This design was run with modified .lib files in place of the original ASAP7 PDK's. Gate delays, capacitances and power were changed (see the excerpt below), so these are not the results of the original ASAP7. The PDK's .lef, .gds and wire RC files are unchanged.

File: src/rtl/tdm_serializer.sv
// tdm_serializer: round-robin 4-channel word arbiter feeding an MSB-first serial line with demux selects
module tdm_serializer #(
    parameter int DATA_W = 8
) (
    input  logic              clk,
    input  logic              rst_n,
    input  logic [DATA_W-1:0] ch_data0,
    input  logic [DATA_W-1:0] ch_data1,
    input  logic [DATA_W-1:0] ch_data2,
    input  logic [DATA_W-1:0] ch_data3,
    input  logic [3:0]        ch_valid,
    output logic [3:0]        ch_ready,
    output logic              ser_out,
    output logic              sel0,
    output logic              sel1,
    output logic              ser_valid,
    output logic              frame_start
);
    localparam int CNT_W = $clog2(DATA_W);
    typedef enum logic {IDLE, SHIFT} state_t;
    state_t             state, state_nx;
    logic [1:0]         rr_ptr, gnt_idx;
    logic               gnt_any, accept;
    logic [DATA_W-1:0]  sh, gnt_word;
    logic [CNT_W-1:0]   cnt;
    // lowest offset from rr_ptr wins, so scan offsets downward and let the last hit stand
    always_comb begin
        gnt_idx = rr_ptr;
        for (int k = 3; k >= 0; k--)
            if (ch_valid[rr_ptr + 2'(k)]) gnt_idx = rr_ptr + 2'(k);
    end
    assign gnt_any     = |ch_valid;
    assign accept      = state == IDLE && gnt_any;
    assign ch_ready    = (rst_n && accept) ? 4'b0001 << gnt_idx : 4'b0000;
    assign gnt_word    = gnt_idx == 2'd0 ? ch_data0 :
                         gnt_idx == 2'd1 ? ch_data1 :
                         gnt_idx == 2'd2 ? ch_data2 : ch_data3;
    assign ser_valid   = state == SHIFT;
    assign ser_out     = ser_valid & sh[DATA_W-1];
    assign frame_start = ser_valid && cnt == CNT_W'(DATA_W-1);
    always_comb begin
        state_nx = state;
        if (state == IDLE) state_nx = gnt_any ? SHIFT : IDLE;
        else               state_nx = cnt == '0 ? IDLE : SHIFT;
    end
    always_ff @(posedge clk or negedge rst_n) begin
        if (!rst_n) begin
            state  <= IDLE;
            rr_ptr <= 2'd0;
            sh     <= '0;
            cnt    <= '0;
            sel0   <= 1'b0;
            sel1   <= 1'b0;
        end else begin
            state <= state_nx;
            if (accept) begin
                sh           <= gnt_word;
                {sel1, sel0} <= gnt_idx;
                cnt          <= CNT_W'(DATA_W-1);
            end else if (state == SHIFT) begin
                sh  <= sh << 1;
                cnt <= cnt - 1'b1;
                if (cnt == '0) rr_ptr <= {sel1, sel0} + 2'd1;
            end
        end
    end
endmodule

File: config.mk
export PLATFORM = asap7
export DESIGN_NAME = tdm_serializer
export DESIGN_NICKNAME = d
export VERILOG_FILES = /design/src/rtl/tdm_serializer.sv
export SDC_FILE = /design/constraint.sdc
export NUM_CORES = 1
export LEC_CHECK = 0
export ABC_AREA = 0
export BUFFER_PORTS_ARGS = -buffer_cell BUFx2_ASAP7_75t_R
export CAP_MARGIN = 0
export CORE_ASPECT_RATIO = 2
export CORE_UTILIZATION = 30
export CORNER = WC
export DETAILED_ROUTE_END_ITERATION = 8
export PLACE_DENSITY = 0.54
export SLEW_MARGIN = 20
export SYNTH_ARGS = -nofsm -noshare
export SYNTH_HDL_FRONTEND = slang
export SYNTH_SLANG_ARGS = --single-unit
export WC_NLDM_LIB_FILES = /design/modified/asap7sc7p5t_AO_RVT_SS_nldm_211120.lib /design/modified/asap7sc7p5t_INVBUF_RVT_SS_nldm_220122.lib /design/modified/asap7sc7p5t_OA_RVT_SS_nldm_211120.lib /design/modified/asap7sc7p5t_SIMPLE_RVT_SS_nldm_211120.lib /design/modified/asap7sc7p5t_SEQ_RVT_SS_nldm_220123.lib
File: constraint.sdc
# times in ps, capacitances in fF
create_clock -name clk -period 340 [get_ports clk]
set_input_delay 17 -clock clk [delete_from_list [all_inputs] [get_ports clk]]
set_output_delay 17 -clock clk [all_outputs]
set_load 1 [all_outputs]
File: asap7_excerpts/config.mk
# From asap7/config.mk (excerpt)
# A value set with ?= is a default, which the design's own settings replace.
export DONT_USE_CELLS          = *x1p*_ASAP7* *xp*_ASAP7*
export DONT_USE_CELLS          += SDF* ICG*
export MIN_ROUTING_LAYER       ?= M2
export MIN_CLK_ROUTING_LAYER   ?= M4
export MAX_ROUTING_LAYER       ?= M7
File: asap7_excerpts/tech.lef
# From asap7/lef/asap7_tech_1x_201209.lef (excerpt)
LAYER M1
  TYPE ROUTING ;
  DIRECTION VERTICAL ;
  PITCH 0.036 ;
  WIDTH 0.018 ;
END M1
LAYER M2
  TYPE ROUTING ;
  DIRECTION HORIZONTAL ;
  WIDTH 0.018 ;
  PITCH 0.045 0.036 ;
END M2
LAYER M3
  TYPE ROUTING ;
  DIRECTION VERTICAL ;
  PITCH 0.036 ;
  WIDTH 0.018 ;
END M3
LAYER M4
  TYPE ROUTING ;
  DIRECTION HORIZONTAL ;
  PITCH 0.048 ;
  WIDTH 0.024 ;
END M4
LAYER M5
  TYPE ROUTING ;
  DIRECTION VERTICAL ;
  PITCH 0.048 ;
  WIDTH 0.024 ;
END M5
LAYER M6
  TYPE ROUTING ;
  DIRECTION HORIZONTAL ;
  PITCH 0.064 ;
  WIDTH 0.032 ;
END M6
LAYER M7
  TYPE ROUTING ;
  DIRECTION VERTICAL ;
  PITCH 0.064 ;
  WIDTH 0.032 ;
  TYPE ROUTING ;
  DIRECTION VERTICAL ;
END M7
# From asap7/lef/asap7sc7p5t_28_R_1x_220121a.lef (excerpt)
SITE asap7sc7p5t
  CLASS CORE ;
  SIZE 0.054 BY 0.270 ;
END asap7sc7p5t
File: asap7_excerpts/setRC.tcl
# From asap7/setRC.tcl (excerpt)
# kohm/um and fF/um, for estimates until the routed wires are extracted.
set_layer_rc -layer M2 -resistance 4.62311E-02 -capacitance 1.84542E-01
set_layer_rc -layer M3 -resistance 3.63251E-02 -capacitance 1.53955E-01
set_layer_rc -layer M4 -resistance 2.03083E-02 -capacitance 1.89434E-01
set_layer_rc -layer M5 -resistance 1.93005E-02 -capacitance 1.71593E-01
set_layer_rc -layer M6 -resistance 1.18619E-02 -capacitance 1.76146E-01
set_layer_rc -layer M7 -resistance 1.25311E-02 -capacitance 1.47030E-01
set_wire_rc -signal -resistance 3.23151E-02 -capacitance 1.73323E-01
set_wire_rc -clock -resistance 5.13971E-02 -capacitance 1.44549E-01
File: asap7_excerpts/modified/cells.lib
/* modified .lib (not the original values) */
/* An excerpt, not the whole library; the values are the modified ones that the flow read. It holds,
   for a selection of cell families, the type with the most total area after synthesis of the first
   run. Some cells of the worst setup path after synthesis of the first run are included. Some of
   that path's arcs have their delay table, with only the index points near the path's slews and
   loads. Further tables are examples, with their first few index points only. Units and nominal
   conditions, the same in each file, are given once. Everything else is left out. */
/* /design/modified/asap7sc7p5t_AO_RVT_SS_nldm_211120.lib (modified) */
library (asap7sc7p5t_AO_RVT_SS_nldm_211120) {
  delay_model : table_lookup;
  capacitive_load_unit (1,ff);
  leakage_power_unit : "1pW";
  time_unit : "1ps";
  voltage_unit : "1V";
  nom_voltage : 0.63;
  lu_table_template (delay_template_7x7_x1) {
    variable_1 : input_net_transition;
    variable_2 : total_output_net_capacitance;
  }
  power_lut_template (power_template_7x7_x1) {
    variable_1 : input_transition_time;
    variable_2 : total_output_net_capacitance;
  }
  cell (AO21x1_ASAP7_75t_R) {
    area : 0.08748;
    leakage_power () {
      value : 2536.96;
    }
    pin (Y) {
      direction : output;
      function : "(A1 * A2) + (B)";
      max_capacitance : 46.08;
      timing () {
        related_pin : "A1";
        timing_sense : positive_unate;
        timing_type : combinational;
        cell_fall (delay_template_7x7_x1) {
          index_1 ("40, 80");
          index_2 ("0.72, 1.44");
          values ( \
            "40.7377, 45.4744", \
            "49.7818, 54.7328" \
          );
        }
      }
      internal_power () {
        related_pin : "B";
        when : "(!A1 * !A2)";
        rise_power (power_template_7x7_x1) {
          index_1 ("5, 10, 20");
          index_2 ("0.72, 1.44, 2.88");
          values ( \
            "0.105686, 0.109153, 0.111803", \
            "0.102625, 0.106226, 0.109126", \
            "0.0969962, 0.100183, 0.10379" \
          );
        }
      }
    }
    pin (A1) {
      direction : input;
      capacitance : 0.478491;
      rise_capacitance : 0.478491;
      fall_capacitance : 0.471566;
    }
    pin (A2) {
      direction : input;
      capacitance : 0.491274;
      rise_capacitance : 0.491053;
      fall_capacitance : 0.491274;
    }
    pin (B) {
      direction : input;
      capacitance : 0.492101;
      rise_capacitance : 0.488567;
      fall_capacitance : 0.492101;
    }
  }
}
/* /design/modified/asap7sc7p5t_INVBUF_RVT_SS_nldm_220122.lib (modified) */
library (asap7sc7p5t_INVBUF_RVT_SS_nldm_211120) {
  lu_table_template (delay_template_7x7_x1) {
    variable_1 : input_net_transition;
    variable_2 : total_output_net_capacitance;
  }
  cell (BUFx6f_ASAP7_75t_R) {
    area : 0.1458;
    leakage_power () {
      value : 7807.64;
    }
    pin (Y) {
      direction : output;
      function : "A";
      max_capacitance : 184.32;
      timing () {
        related_pin : "A";
        timing_sense : positive_unate;
        timing_type : combinational;
        cell_fall (delay_template_7x7_x1) {
          index_1 ("20, 40, 80");
          index_2 ("2.88, 5.76, 11.52, 23.04");
          values ( \
            "32.2652, 36.0556, 42.3787, 53.5733", \
            "39.9715, 43.7877, 50.0777, 61.2323", \
            "51.3192, 55.4224, 62.0876, 73.4996" \
          );
        }
      }
    }
    pin (A) {
      direction : input;
      capacitance : 0.973739;
      rise_capacitance : 0.973739;
      fall_capacitance : 0.972677;
    }
  }
  cell (INVx1_ASAP7_75t_R) {
    area : 0.04374;
    leakage_power () {
      value : 1527.46;
    }
    pin (Y) {
      direction : output;
      function : "!A";
      max_capacitance : 46.08;
      timing () {
        related_pin : "A";
        timing_sense : negative_unate;
        timing_type : combinational;
        cell_rise (delay_template_7x7_x1) {
          index_1 ("5, 10");
          index_2 ("0.72, 1.44, 2.88");
          values ( \
            "7.94882, 11.6986, 19.103", \
            "9.3644, 13.1401, 20.5529" \
          );
        }
      }
    }
    pin (A) {
      direction : input;
      capacitance : 0.526677;
      rise_capacitance : 0.526677;
      fall_capacitance : 0.526082;
    }
  }
}
/* /design/modified/asap7sc7p5t_OA_RVT_SS_nldm_211120.lib (modified) */
library (asap7sc7p5t_OA_RVT_SS_nldm_211120) {
  lu_table_template (delay_template_7x7_x1) {
    variable_1 : input_net_transition;
    variable_2 : total_output_net_capacitance;
  }
  cell (OA21x2_ASAP7_75t_R) {
    area : 0.10206;
    leakage_power () {
      value : 3419.08;
    }
    pin (Y) {
      direction : output;
      function : "(A1 * B) + (A2 * B)";
      max_capacitance : 92.16;
      timing () {
        related_pin : "A1";
        timing_sense : positive_unate;
        timing_type : combinational;
        cell_rise (delay_template_7x7_x1) {
          index_1 ("5, 10");
          index_2 ("1.44, 2.88, 5.76");
          values ( \
            "23.8559, 28.4396, 36.44", \
            "25.0654, 29.6555, 37.6585" \
          );
        }
      }
    }
    pin (A1) {
      direction : input;
      capacitance : 0.559175;
      rise_capacitance : 0.554081;
      fall_capacitance : 0.559175;
    }
    pin (A2) {
      direction : input;
      capacitance : 0.591787;
      rise_capacitance : 0.591787;
      fall_capacitance : 0.590938;
    }
    pin (B) {
      direction : input;
      capacitance : 0.579453;
      rise_capacitance : 0.579453;
      fall_capacitance : 0.572846;
    }
  }
}
/* /design/modified/asap7sc7p5t_SIMPLE_RVT_SS_nldm_211120.lib (modified) */
library (asap7sc7p5t_SIMPLE_RVT_SS_nldm_211120) {
  lu_table_template (delay_template_7x7_x1) {
    variable_1 : input_net_transition;
    variable_2 : total_output_net_capacitance;
  }
  power_lut_template (power_template_7x7_x1) {
    variable_1 : input_transition_time;
    variable_2 : total_output_net_capacitance;
  }
  cell (AND3x1_ASAP7_75t_R) {
    area : 0.08748;
    leakage_power () {
      value : 2126;
    }
    pin (Y) {
      direction : output;
      function : "(A * B * C)";
      max_capacitance : 46.08;
      timing () {
        related_pin : "C";
        timing_sense : positive_unate;
        timing_type : combinational;
        cell_fall (delay_template_7x7_x1) {
          index_1 ("20, 40");
          index_2 ("0.72, 1.44");
          values ( \
            "30.038, 34.4672", \
            "37.1542, 41.6171" \
          );
        }
      }
      internal_power () {
        related_pin : "C";
        rise_power (power_template_7x7_x1) {
          index_1 ("5, 10");
          index_2 ("0.72, 1.44");
          values ( \
            "0.0961175, 0.0996893", \
            "0.0938236, 0.0973161" \
          );
        }
      }
    }
    pin (A) {
      direction : input;
      capacitance : 0.619995;
      rise_capacitance : 0.618162;
      fall_capacitance : 0.619995;
    }
    pin (B) {
      direction : input;
      capacitance : 0.57758;
      rise_capacitance : 0.57758;
      fall_capacitance : 0.567242;
    }
    pin (C) {
      direction : input;
      capacitance : 0.576688;
      rise_capacitance : 0.576688;
      fall_capacitance : 0.564351;
    }
  }
  cell (NAND2x1_ASAP7_75t_R) {
    area : 0.08748;
    leakage_power () {
      value : 1152.49;
    }
    pin (Y) {
      direction : output;
      function : "(!A) + (!B)";
      max_capacitance : 46.08;
      timing () {
        related_pin : "A";
        timing_sense : negative_unate;
        timing_type : combinational;
        cell_rise (delay_template_7x7_x1) {
          index_1 ("5, 10, 20");
          index_2 ("0.72, 1.44, 2.88");
          values ( \
            "12.5298, 16.5029, 24.2816", \
            "13.9062, 17.9133, 25.7243", \
            "16.8674, 20.8503, 28.6615" \
          );
        }
      }
    }
    pin (A) {
      direction : input;
      capacitance : 0.91565;
      rise_capacitance : 0.91565;
      fall_capacitance : 0.883496;
    }
    pin (B) {
      direction : input;
      capacitance : 0.9152;
      rise_capacitance : 0.915108;
      fall_capacitance : 0.9152;
    }
  }
  cell (NOR2x1_ASAP7_75t_R) {
    area : 0.08748;
    leakage_power () {
      value : 2989.09;
    }
    pin (Y) {
      direction : output;
      function : "(!A * !B)";
      max_capacitance : 46.08;
      timing () {
        related_pin : "A";
        timing_sense : negative_unate;
        timing_type : combinational;
        cell_rise (delay_template_7x7_x1) {
          index_1 ("5, 10, 20");
          index_2 ("0.72, 1.44");
          values ( \
            "14.7814, 19.7105", \
            "16.5114, 21.4771", \
            "19.5063, 24.5091" \
          );
        }
      }
    }
    pin (A) {
      direction : input;
      capacitance : 1.02482;
      rise_capacitance : 0.99527;
      fall_capacitance : 1.02482;
    }
    pin (B) {
      direction : input;
      capacitance : 1.04166;
      rise_capacitance : 1.04166;
      fall_capacitance : 1.03978;
    }
  }
  cell (OR3x1_ASAP7_75t_R) {
    area : 0.08748;
    leakage_power () {
      value : 1610.33;
    }
    pin (Y) {
      direction : output;
      function : "(A) + (B) + (C)";
      max_capacitance : 46.08;
      timing () {
        related_pin : "B";
        timing_sense : positive_unate;
        timing_type : combinational;
        cell_fall (delay_template_7x7_x1) {
          index_1 ("5, 10, 20");
          index_2 ("0.72, 1.44, 2.88");
          values ( \
            "34.7743, 39.2962, 46.6992", \
            "35.6844, 40.2062, 47.6055", \
            "37.4079, 41.9343, 49.3376" \
          );
        }
      }
    }
    pin (A) {
      direction : input;
      capacitance : 0.52172;
      rise_capacitance : 0.52172;
      fall_capacitance : 0.521017;
    }
    pin (B) {
      direction : input;
      capacitance : 0.485358;
      rise_capacitance : 0.479094;
      fall_capacitance : 0.485358;
    }
    pin (C) {
      direction : input;
      capacitance : 0.485853;
      rise_capacitance : 0.477365;
      fall_capacitance : 0.485853;
    }
  }
  cell (TIEHIx1_ASAP7_75t_R) {
    area : 0.04374;
    leakage_power () {
      value : 1.30908;
    }
    pin (H) {
      direction : output;
      function : "1";
    }
  }
  cell (XNOR2x2_ASAP7_75t_R) {
    area : 0.16038;
    leakage_power () {
      value : 6002.33;
    }
    pin (Y) {
      direction : output;
      function : "(A * B) + (!A * !B)";
      max_capacitance : 92.16;
      timing () {
        related_pin : "A";
        timing_sense : positive_unate;
        timing_type : combinational;
        when : "B";
        cell_rise (delay_template_7x7_x1) {
          index_1 ("5, 10");
          index_2 ("1.44, 2.88");
          values ( \
            "34.804, 41.2271", \
            "36.2484, 42.6737" \
          );
        }
      }
    }
    pin (A) {
      direction : input;
      capacitance : 0.730775;
      rise_capacitance : 0.730115;
      fall_capacitance : 0.730775;
    }
    pin (B) {
      direction : input;
      capacitance : 0.695621;
      rise_capacitance : 0.695621;
      fall_capacitance : 0.626655;
    }
  }
}
/* /design/modified/asap7sc7p5t_SEQ_RVT_SS_nldm_220123.lib (modified) */
library (asap7sc7p5t_SEQ_RVT_SS_nldm_220123) {
  lu_table_template (delay_template_7x7) {
    variable_1 : input_net_transition;
    variable_2 : total_output_net_capacitance;
  }
  power_lut_template (passive_power_template_7x1) {
    variable_1 : input_transition_time;
  }
  cell (DFFASRHQNx1_ASAP7_75t_R) {
    area : 0.37908;
    leakage_power () {
      value : 9250.14;
    }
    pin (QN) {
      direction : output;
      function : "IQN";
      max_capacitance : 46.08;
      timing () {
        related_pin : "CLK";
        timing_sense : non_unate;
        timing_type : rising_edge;
        cell_fall (delay_template_7x7) {
          index_1 ("5, 10, 20");
          index_2 ("1.44, 2.88, 5.76");
          values ( \
            "80.7286, 93.5046, 112", \
            "82.3964, 95.175, 113.657", \
            "85.7067, 98.4897, 116.98" \
          );
        }
      }
    }
    pin (CLK) {
      direction : input;
      capacitance : 0.416623;
      rise_capacitance : 0.416623;
      fall_capacitance : 0.41606;
      internal_power () {
        when : "(!D * !RESETN * !SETN * !QN)";
        rise_power (passive_power_template_7x1) {
          index_1 ("5, 10");
          values ( \
            "0.254722, 0.252835" \
          );
        }
      }
    }
    pin (D) {
      direction : input;
      capacitance : 0.506699;
      rise_capacitance : 0.506699;
      fall_capacitance : 0.500825;
    }
    pin (RESETN) {
      direction : input;
      capacitance : 0.675864;
      rise_capacitance : 0.675864;
      fall_capacitance : 0.673023;
    }
    pin (SETN) {
      direction : input;
      capacitance : 0.985354;
      rise_capacitance : 0.985354;
      fall_capacitance : 0.984864;
    }
    ff (IQN,IQNN) {
      clear : "!SETN";
      clocked_on : "CLK";
      next_state : "!D";
      preset : "!RESETN";
    }
  }
}
(results with the modified .lib)
* Use of the excerpt's cells after synthesis of the first run
Instances and area:
- DFFASRHQNx1 | count 16, area 6.065 um^2
- AND3x1 | count 18, area 1.575 um^2
- AO21x1 | count 17, area 1.487 um^2
- OA21x2 | count 14, area 1.429 um^2
- NAND2x1 | count 8, area 0.700 um^2
- BUFx6f | count 4, area 0.583 um^2
- INVx1 | count 12, area 0.525 um^2
- NOR2x1 | count 6, area 0.525 um^2
- OR3x1 | count 6, area 0.525 um^2
- XNOR2x2 | count 1, area 0.160 um^2
- TIEHIx1 | count 1, area 0.044 um^2
- types not in the excerpt (21) | count 45, area 6.299 um^2
- total | count 148, area 19.916 um^2

* Cell delays on the worst setup path before layout of the first run
Ideal clock, no wire load.
Launch: kind reg2reg, launch clock arrival 0.0 ps
Arc by arc:
- DFFASRHQNx1 | timing arc CLK -> QN, edge in and out rise -> fall, input slew 0.0 ps, fanout 6, output load 3.75 fF, cell delay 97.4 ps, arrival at the output 97.4 ps
- AO21x1 | timing arc A1 -> Y, edge in and out fall -> fall, input slew 61.4 ps, fanout 2, output load 1.17 fF, cell delay 48.6 ps, arrival at the output 146.1 ps
- AO221x1 | timing arc C -> Y, edge in and out fall -> fall, input slew 21.2 ps, fanout 1, output load 0.97 fF, cell delay 51.2 ps, arrival at the output 197.3 ps
- BUFx6f | timing arc A -> Y, edge in and out fall -> fall, input slew 22.2 ps, fanout 9, output load 6.76 fF, cell delay 38.0 ps, arrival at the output 235.3 ps
- AND3x1 | timing arc C -> Y, edge in and out fall -> fall, input slew 21.0 ps, fanout 1, output load 0.49 fF, cell delay 28.9 ps, arrival at the output 264.2 ps
- OR3x1 | timing arc B -> Y, edge in and out fall -> fall, input slew 11.5 ps, fanout 1, output load 0.40 fF, cell delay 33.9 ps, arrival at the output 298.1 ps
- AO32x1 | timing arc A3 -> Y, edge in and out fall -> fall, input slew 12.9 ps, fanout 1, output load 0.97 fF, cell delay 49.5 ps, arrival at the output 347.6 ps
- BUFx6f | timing arc A -> Y, edge in and out fall -> fall, input slew 21.9 ps, fanout 1, output load 0.50 fF, cell delay 29.9 ps, arrival at the output 377.5 ps
End of the path: arrival time 377.5 ps, data required time 330.2 ps, path slack -47.2 ps

(results with the modified .lib)
==> results of run 1 <==
==> cells by family (layout without fill, tap and decap cells) <==
group                     count (synthesis)  count (layout)  synth area share, %
AOI/OAI and AO/OA                        56              56                 35.9
and+or+nand+nor                          48              48                 21.4
buffers and inverters                    25             102                 10.4
DFF                                      16              16                 30.5
xor gates and xnor gates                  2               2                 1.61
other                                     1              16                0.220
==> how the worst max path moves through the flow <==
stage / startpoint / end / slack [ps] / cells after the start
final: rr_ptr[1] / ch_ready[2] / -102 / 6
after global routing: rr_ptr[1] / ch_ready[0] / -118 / 6
after CTS: rr_ptr[1] / ch_ready[0] / -106 / 6
after detailed placement: rr_ptr[1] / sel0 / -47 / 6
after global placement: rr_ptr[1] / sel0 / -42 / 6
after floorplan: rr_ptr[0] / sh[0] / -43 / 7
==> final cells by class <==
class	instances	area (um2)	area share (%)
inverters	12	0.554	1.85
flip-flops and latches	16	6.07	20.3
tie cells	16	0.700	2.34
clock buffers	4	0.423	1.41
multi-input cells	106	12.0	40.2
repair buffers	86	7.71	25.8
well taps	84	2.45	8.18
==> sequential cells by signal, summed over array words and instances, names as in the netlist <==
register   flops
sh             8
cnt            3
rr_ptr         2
sel0           1
sel1           1
ser_valid      1
==> per-layer routing <==
layer  vias up  track usage, %  part of all wire, %
M7           -               0                    0
M6           0               0                    0
M5           0            2.98                  5.7
M4          24            1.21                  4.5
M3          62            15.3                   58
M2         938            11.1                   31
M1         709               -                    -
==> layout by cell type (no fill, tap or decap), drive strengths merged, types with 5 or more instances in the layout <==
| cell type | netlist | routed |
|---|---|---|
| INV | 12 | 12 |
| AOI22 | 5 | 5 |
| OR3 | 6 | 6 |
| TIEHI | 1 | 16 |
| AO21 | 17 | 17 |
| AND3 | 18 | 18 |
| NAND2 | 8 | 8 |
| OA21 | 14 | 14 |
| BUF | 13 | 90 |
| DFFASRHQN | 16 | 16 |
| NOR2 | 6 | 6 |
==> power by group through the flow <==
stage | Combinational, mW | Clock [mW] | Sequential, mW
after floorplan | 0.196 | 0 | 0.104
after global placement | 0.246 | 0 | 0.107
after detailed placement | 0.246 | 0 | 0.108
after CTS | 0.286 | 0.0409 | 0.106
after global routing | 0.310 | 0.0423 | 0.107
final | 0.297 | 0.0404 | 0.106
==> critical path, delay by kind of cell, from the launching register on <==
kind / cells / cell delay, ps
flops: 1 / 110
buf+inv: 3 / 114
compound gates: 2 / 66
simple gates: 1 / 53
==> repair_timing <==
item | CTS | global route
hold buffers | 2 | 0
resized for setup | 15 | 8
setup endpoints to repair | 15 | 15
setup buffers | 9 | 4
pin swaps | 9 | 9
endpoints found under the hold margin | 7 | 0
==> impl_metrics.yaml, run 1 <==
status:
  violations: "negative setup slack"
  status: "complete, but fails checks"
power_and_ir_drop:
  power_density_nw_per_um2: 14800
  clkPwrFrac_pct: 9.1
  power.switching_mw: 0.134
  sequentialPowerShare_pct: 23.8
  finalPower_mw: 0.443
  p_sw_share_pct: 30.3
  ir_drop_uv: 8450
  p_leak_nw: 500
  internal_power_mw: 0.308
  comb_power_share_pct: 67.0
cells_and_area:
  final_nets: 279
  area_growth_pct: 50.4
  drive_gt1_share_pct: 52.9
  stdcell_area_um2: 29.9
  diodes: 0
  fillers: 361
  fin_util_pct: 46.1
  final_cells: 324
critical_path:
  critPathSlowestCell: "DFFASRHQNx1"
  rrSetupSlack_ps: -81
  critPathMaxFanout: 4
  critPathKind: "reg -> out"
  max_stage_delay_ps: 110
  arrival_ps: 425
  critPathCaptureType: "output port"
  start_kind: "register"
  crit_top_cell: "BUFx6f"
  r2r-end: "sh[0]"
  cp.required_ps: 323
  crit_path_cell_trace: "BUFx6f > BUFx6f > OAI22x1 > AO222x2 > AND4x1 > BUFx3"
  r2r_start: "rr_ptr[1]"
  rr_worst_depth: 8
die:
  die_area_um2: 105
  io_pins: 47
  num_rows: 42
  initial_core_util_pct: 30.7
  core_um2: 64.9
  fp.dieW_um: 7.76
  die_h_um: 13.5
clocking:
  clkSinkCount: 16
  tritoncts: "done"
  clockBufferDepth: 2
  clk_pin_slew_worst_paths_ps: 34
  cts_made_buffers: 3
  cts_htree_levels: 1
  root_buffer: "BUFx4"
  worstSkewPairLatency_ps: 81
logic_synthesis:
  synth.most_common_cell: "AND3x1"
  yosys.area.top_type: "DFFASRHQNx1"
  synth_common_cells: "18 x AND3x1, 17 x AO21x1, 16 x DFFASRHQNx1"
  synth_flop_cell: "DFFASRHQNx1"
  ys_ff_latch: 16
  syn_area_um2: 19.9
  synthTopCellsByArea: "DFFASRHQNx1 30%, AND3x1 7.9%, AO21x1 7.5%"
  syn_inst: 148
  synth_cell_types: 32
  ys_seq_area_share_pct: 30.5
  async_flop_share_pct: 100
  synth.top_cell.area_share_pct: 30.5
  syn_avg_cell_area_um2: 0.135
  synth_warnings: 1
place:
  dp.cells: 307
  port_buffers: 46
  place_area_um2: 27.6
  place_ws_ps: -47.2
  place.gp.congestion: 0.519
  dpl.hpwl_um: 427
route:
  ant_nets: 0
  detail_route.wirelength.m2_um: 160
  drc: 0
  m3_length_um: 297
  dr.pass1.iters: 2
  routed-via-count: 1733
  drt-vias-per-instance: 5.35
  finalWirelength_um: 511
  wl_per_cell_um: 1.58
  drt_iter0_drc: 14
  dr_wl_m4_um: 23
sta:
  slew_headroom_pct: 68.9
  finalCritPeriodShare_pct: 130
  clock_skew_ps: 4.91
  clock.fmax_ghz: 2.26
  setup_tns_ps: -959
  slew_viol_final: 0
  finalSetupViolCount: 13
  hold_violations: 0
  min_period_ps: 442
  worst_pin_slew_ps: 99.7
  rsz0062_at_grt: "true"
  fin_ws_ps: -102
  whs_ps: 8.62
job:
  drv_cap: 0
worst_hold_path:
  worstHoldPathType: "in -> reg"
  min_delay_worst_endpoint: "sh[4]"
  min_path_cells: 3
  hold_start: "ch_data2[4]"
global_route:
  gr-total-overflow: 0
  grt_pass1_wl_um: 833
  grt_usage_pct: 6.40
  grt_max_degree: 13
  grt_pass1_vias: 1808
Power figures use the tool's default switching activity.
==> run 2, diff against run 1 <==
--- a/config.mk
+++ b/config.mk
@@ -5,14 +5,14 @@
 export SDC_FILE = /design/constraint.sdc
 export NUM_CORES = 1
 export LEC_CHECK = 0
-export ABC_AREA = 0
+export ABC_AREA = 1
 export BUFFER_PORTS_ARGS = -buffer_cell BUFx2_ASAP7_75t_R
 export CAP_MARGIN = 0
 export CORE_ASPECT_RATIO = 2
 export CORE_UTILIZATION = 30
 export CORNER = WC
 export DETAILED_ROUTE_END_ITERATION = 8
-export PLACE_DENSITY = 0.54
+export PLACE_DENSITY = 0.53
 export SLEW_MARGIN = 20
 export SYNTH_ARGS = -nofsm -noshare
 export SYNTH_HDL_FRONTEND = slang
(results with the modified .lib)
==> run 2 against run 1 <==
Compared with the run above:
- the run still ends with negative setup slack unresolved
- non-clock buffer count is 30 higher
- setup slack got worse by 67 ps
- utilization rose by 1.6 points
- sequential share of layout area down 3.9 points
- largest power group unchanged
==> impl_metrics.yaml, run 2 <==
place:
  dp.cells: 371
  port_buffers: 46
  place.gp.congestion: 0.507
  dpl.hpwl_um: 474
critical_path:
  max_stage_delay_ps: 94
  crit_path_cell_trace: "BUFx6f > NAND2x1 > NAND2x2 > NAND2x1 > NAND2x1 > INVx1 > OAI21x1 > NAND3x1 > NAND2x2 > NOR2x2 > INVx2 > OR3x1 > INVx1 > BUFx3"
  start_kind: "register"
  arrival_ps: 493
  critPathMaxFanout: 5
  crit_family: "simple AND/OR/NAND/NOR gates"
  cp.required_ps: 323
  critPathCaptureType: "output port"
  worst-path-buf-inv: 5
  critPathKind: "reg -> out"
  critPathSlowestCell: "DFFASRHQNx1"
  crit_top_cell: "NAND2x1"
route:
  dr.pass1.iters: 2
  dr_wl_m4_um: 30
  ant_nets: 0
  finalWirelength_um: 568
  m3_length_um: 352
  wl_per_cell_um: 1.36
  routed-via-count: 2009
  drt-vias-per-instance: 4.79
  drt_iter0_drc: 23
  detail_route.wirelength.m2_um: 159
  drc: 0
logic_synthesis:
  synthTopCellsByArea: "DFFASRHQNx1 25%, OAI21x1 12%, NAND2x2 11%"
  syn_inst: 199
  ys_seq_area_share_pct: 25.1
  yosys.area.top_type: "DFFASRHQNx1"
  syn_area_um2: 24.1
  synth_common_cells: "33 x INVx1, 24 x OAI21x1, 22 x NAND2x1"
  synth_cell_types: 27
  synth.most_common_cell: "INVx1"
  synth.top_cell.area_share_pct: 25.1
  async_flop_share_pct: 100
  synth_warnings: 1
  synth_flop_cell: "DFFASRHQNx1"
  syn_avg_cell_area_um2: 0.121
  ys_ff_latch: 16
sta:
  finalCritPeriodShare_pct: 150
  clock_skew_ps: 3.39
  min_period_ps: 510
  finalSetupViolCount: 14
  whs_ps: 0.119
  rsz0062_at_grt: "true"
  clock.fmax_ghz: 1.96
  slew_headroom_pct: 74.0
  worst_pin_slew_ps: 83.3
  slew_viol_final: 0
  hold_violations: 0
  fin_ws_ps: -170
clocking:
  tritoncts: "done"
  root_buffer: "BUFx4"
  cts_made_buffers: 3
  clkSinkCount: 16
  clk_pin_slew_worst_paths_ps: 33
  cts_htree_levels: 1
  clockBufferDepth: 2
  worstSkewPairLatency_ps: 80
power_and_ir_drop:
  ir_drop_uv: 5830
  power_density_nw_per_um2: 21700
  p_leak_nw: 626
cells_and_area:
  diodes: 0
  regMostFlops: "sh"
  reg.largest.list: "sh (8), cnt (3), rr_ptr (2)"
  drive_gt1_share_pct: 52.6
  final_cells: 419
  area_growth_pct: 53.8
  largest_reg_flops: 8
  mostFrequentLayoutCell: "BUFx2"
  fin_util_pct: 47.7
  most-common-layout-cells: "71 x BUFx2, 32 x BUFx3, 30 x INVx1"
  final_nets: 366
  fillers: 453
status:
  status: "complete, but fails checks"
  violations: "negative setup slack"
global_route:
  grt-busiest-layer: "M3"
  grt_max_degree: 17
  grt_pass1_vias: 2155
  gr-usage-m2_pct: 9.83
  m4_usage_pct: 1.63
  gr-total-overflow: 0
  m3_usage_pct: 15.9
  grt_usage_pct: 6.21
  grt_pass1_wl_um: 942
die:
  core_um2: 77.8
  io_pins: 47
  num_rows: 46
  die_area_um2: 122
  initial_core_util_pct: 31.0
  fp.dieW_um: 8.34
  die_h_um: 14.7
worst_hold_path:
  worstHoldPathType: "in -> async"
job:
  drv_cap: 0
## run 2: kinds of logic (layout without fill, tap and decap cells)
group	Yosys count	after routing	share of synthesized area, %
AO/OA/AOI/OAI	67	67	30.7
buffers and inverters	44	157	11.6
flip-flops	16	16	25.1
other	1	16	0.181
adder cells (fa/ha/maj)	2	2	1.09
AND/OR/NAND/NOR	68	68	30.6
XOR/XNOR	1	1	0.665
## run 2: timing repair
| item | 4_1_cts | 5_1_grt |
|---|---|---|
| endpoints found under the hold margin | 24 | 0 |
| setup buffers | 11 | 3 |
| endpoints found under the setup margin | 15 | 15 |
| hold buffers | 30 | 0 |
| gates resized for setup | 16 | 4 |
| gates cloned | 2 | 0 |
| pin swaps | 20 | 4 |
## run 2: report_power, final
part | switching, mW | internal [mW]
logic | 0.280 | 0.384
registers | 0.0148 | 0.0839
clock network | 0.0134 | 0.0270
total | 0.308 | 0.495
## run 2: worst paths after layout
| check | cells after the start | start | slack (ps) | to |
|---|---|---|---|---|
| setup / recovery | 14 | rr_ptr[0] | -170 | ch_ready[1] |
| hold / removal | 3 | rst_n | 0.1 | cnt[0] |
| setup reg to reg | 16 | rr_ptr[0] | -152 | sh[6] |
| hold reg to reg | 3 | sh[6] | 89 | sh[7] |
| max in group asynchronous | 3 | rst_n | 312 | sel1 |
| min in group clk | 4 | ch_valid[0] | 0.6 | sh[0] |
## run 2: per-layer routing
layer	up-vias	share of wire (%)
M7	-	0
M6	0	0
M5	0	4.4
M4	23	5.3
M3	65	62
M2	1044	28
M1	877	-
## run 2: area by class of cell
| cell class | count | area (um2) | share of cell area, % |
|---|---|---|---|
| clock buffers | 4 | 0.423 | 1.14 |
| well taps | 92 | 2.68 | 7.23 |
| repair buffers | 116 | 9.84 | 26.5 |
| flip-flops and latches | 16 | 6.07 | 16.3 |
| tie cells | 16 | 0.700 | 1.89 |
| multi-input cells | 138 | 15.5 | 41.8 |
| inverters | 37 | 1.88 | 5.07 |
## run 2: per-stage QoR
| step | total power [mW] | instance area, um2 | setup TNS, ps | setup WS (ps) |
|---|---|---|---|---|
| finish | 0.804 | 37.1 | -1886 | -170 |
| global route | 0.836 | 37.1 | -2121 | -189 |
| CTS | 0.801 | 36.9 | -1930 | -174 |
| detailed placement | 0.669 | 32.7 | -1599 | -134 |
| global placement | 0.668 | 32.7 | -1562 | -132 |
| floorplan | 0.541 | 25.0 | -1131 | -108 |
## run 2: worst register-to-register path, stage by stage, from the launching register on
cell and delay (ps):
DFFASRHQNx1 94, BUFx6f 51, NAND2x1 28, NAND2x2 19
NAND2x1 19, NAND2x1 16, INVx1 15, OAI21x1 17
NAND3x1 26, BUFx3 38, AOI21x1 19, BUFx3 45
NAND2x1 15, INVx1 11, OAI21x1 20, NAND2x1 15
AOI21x1 18
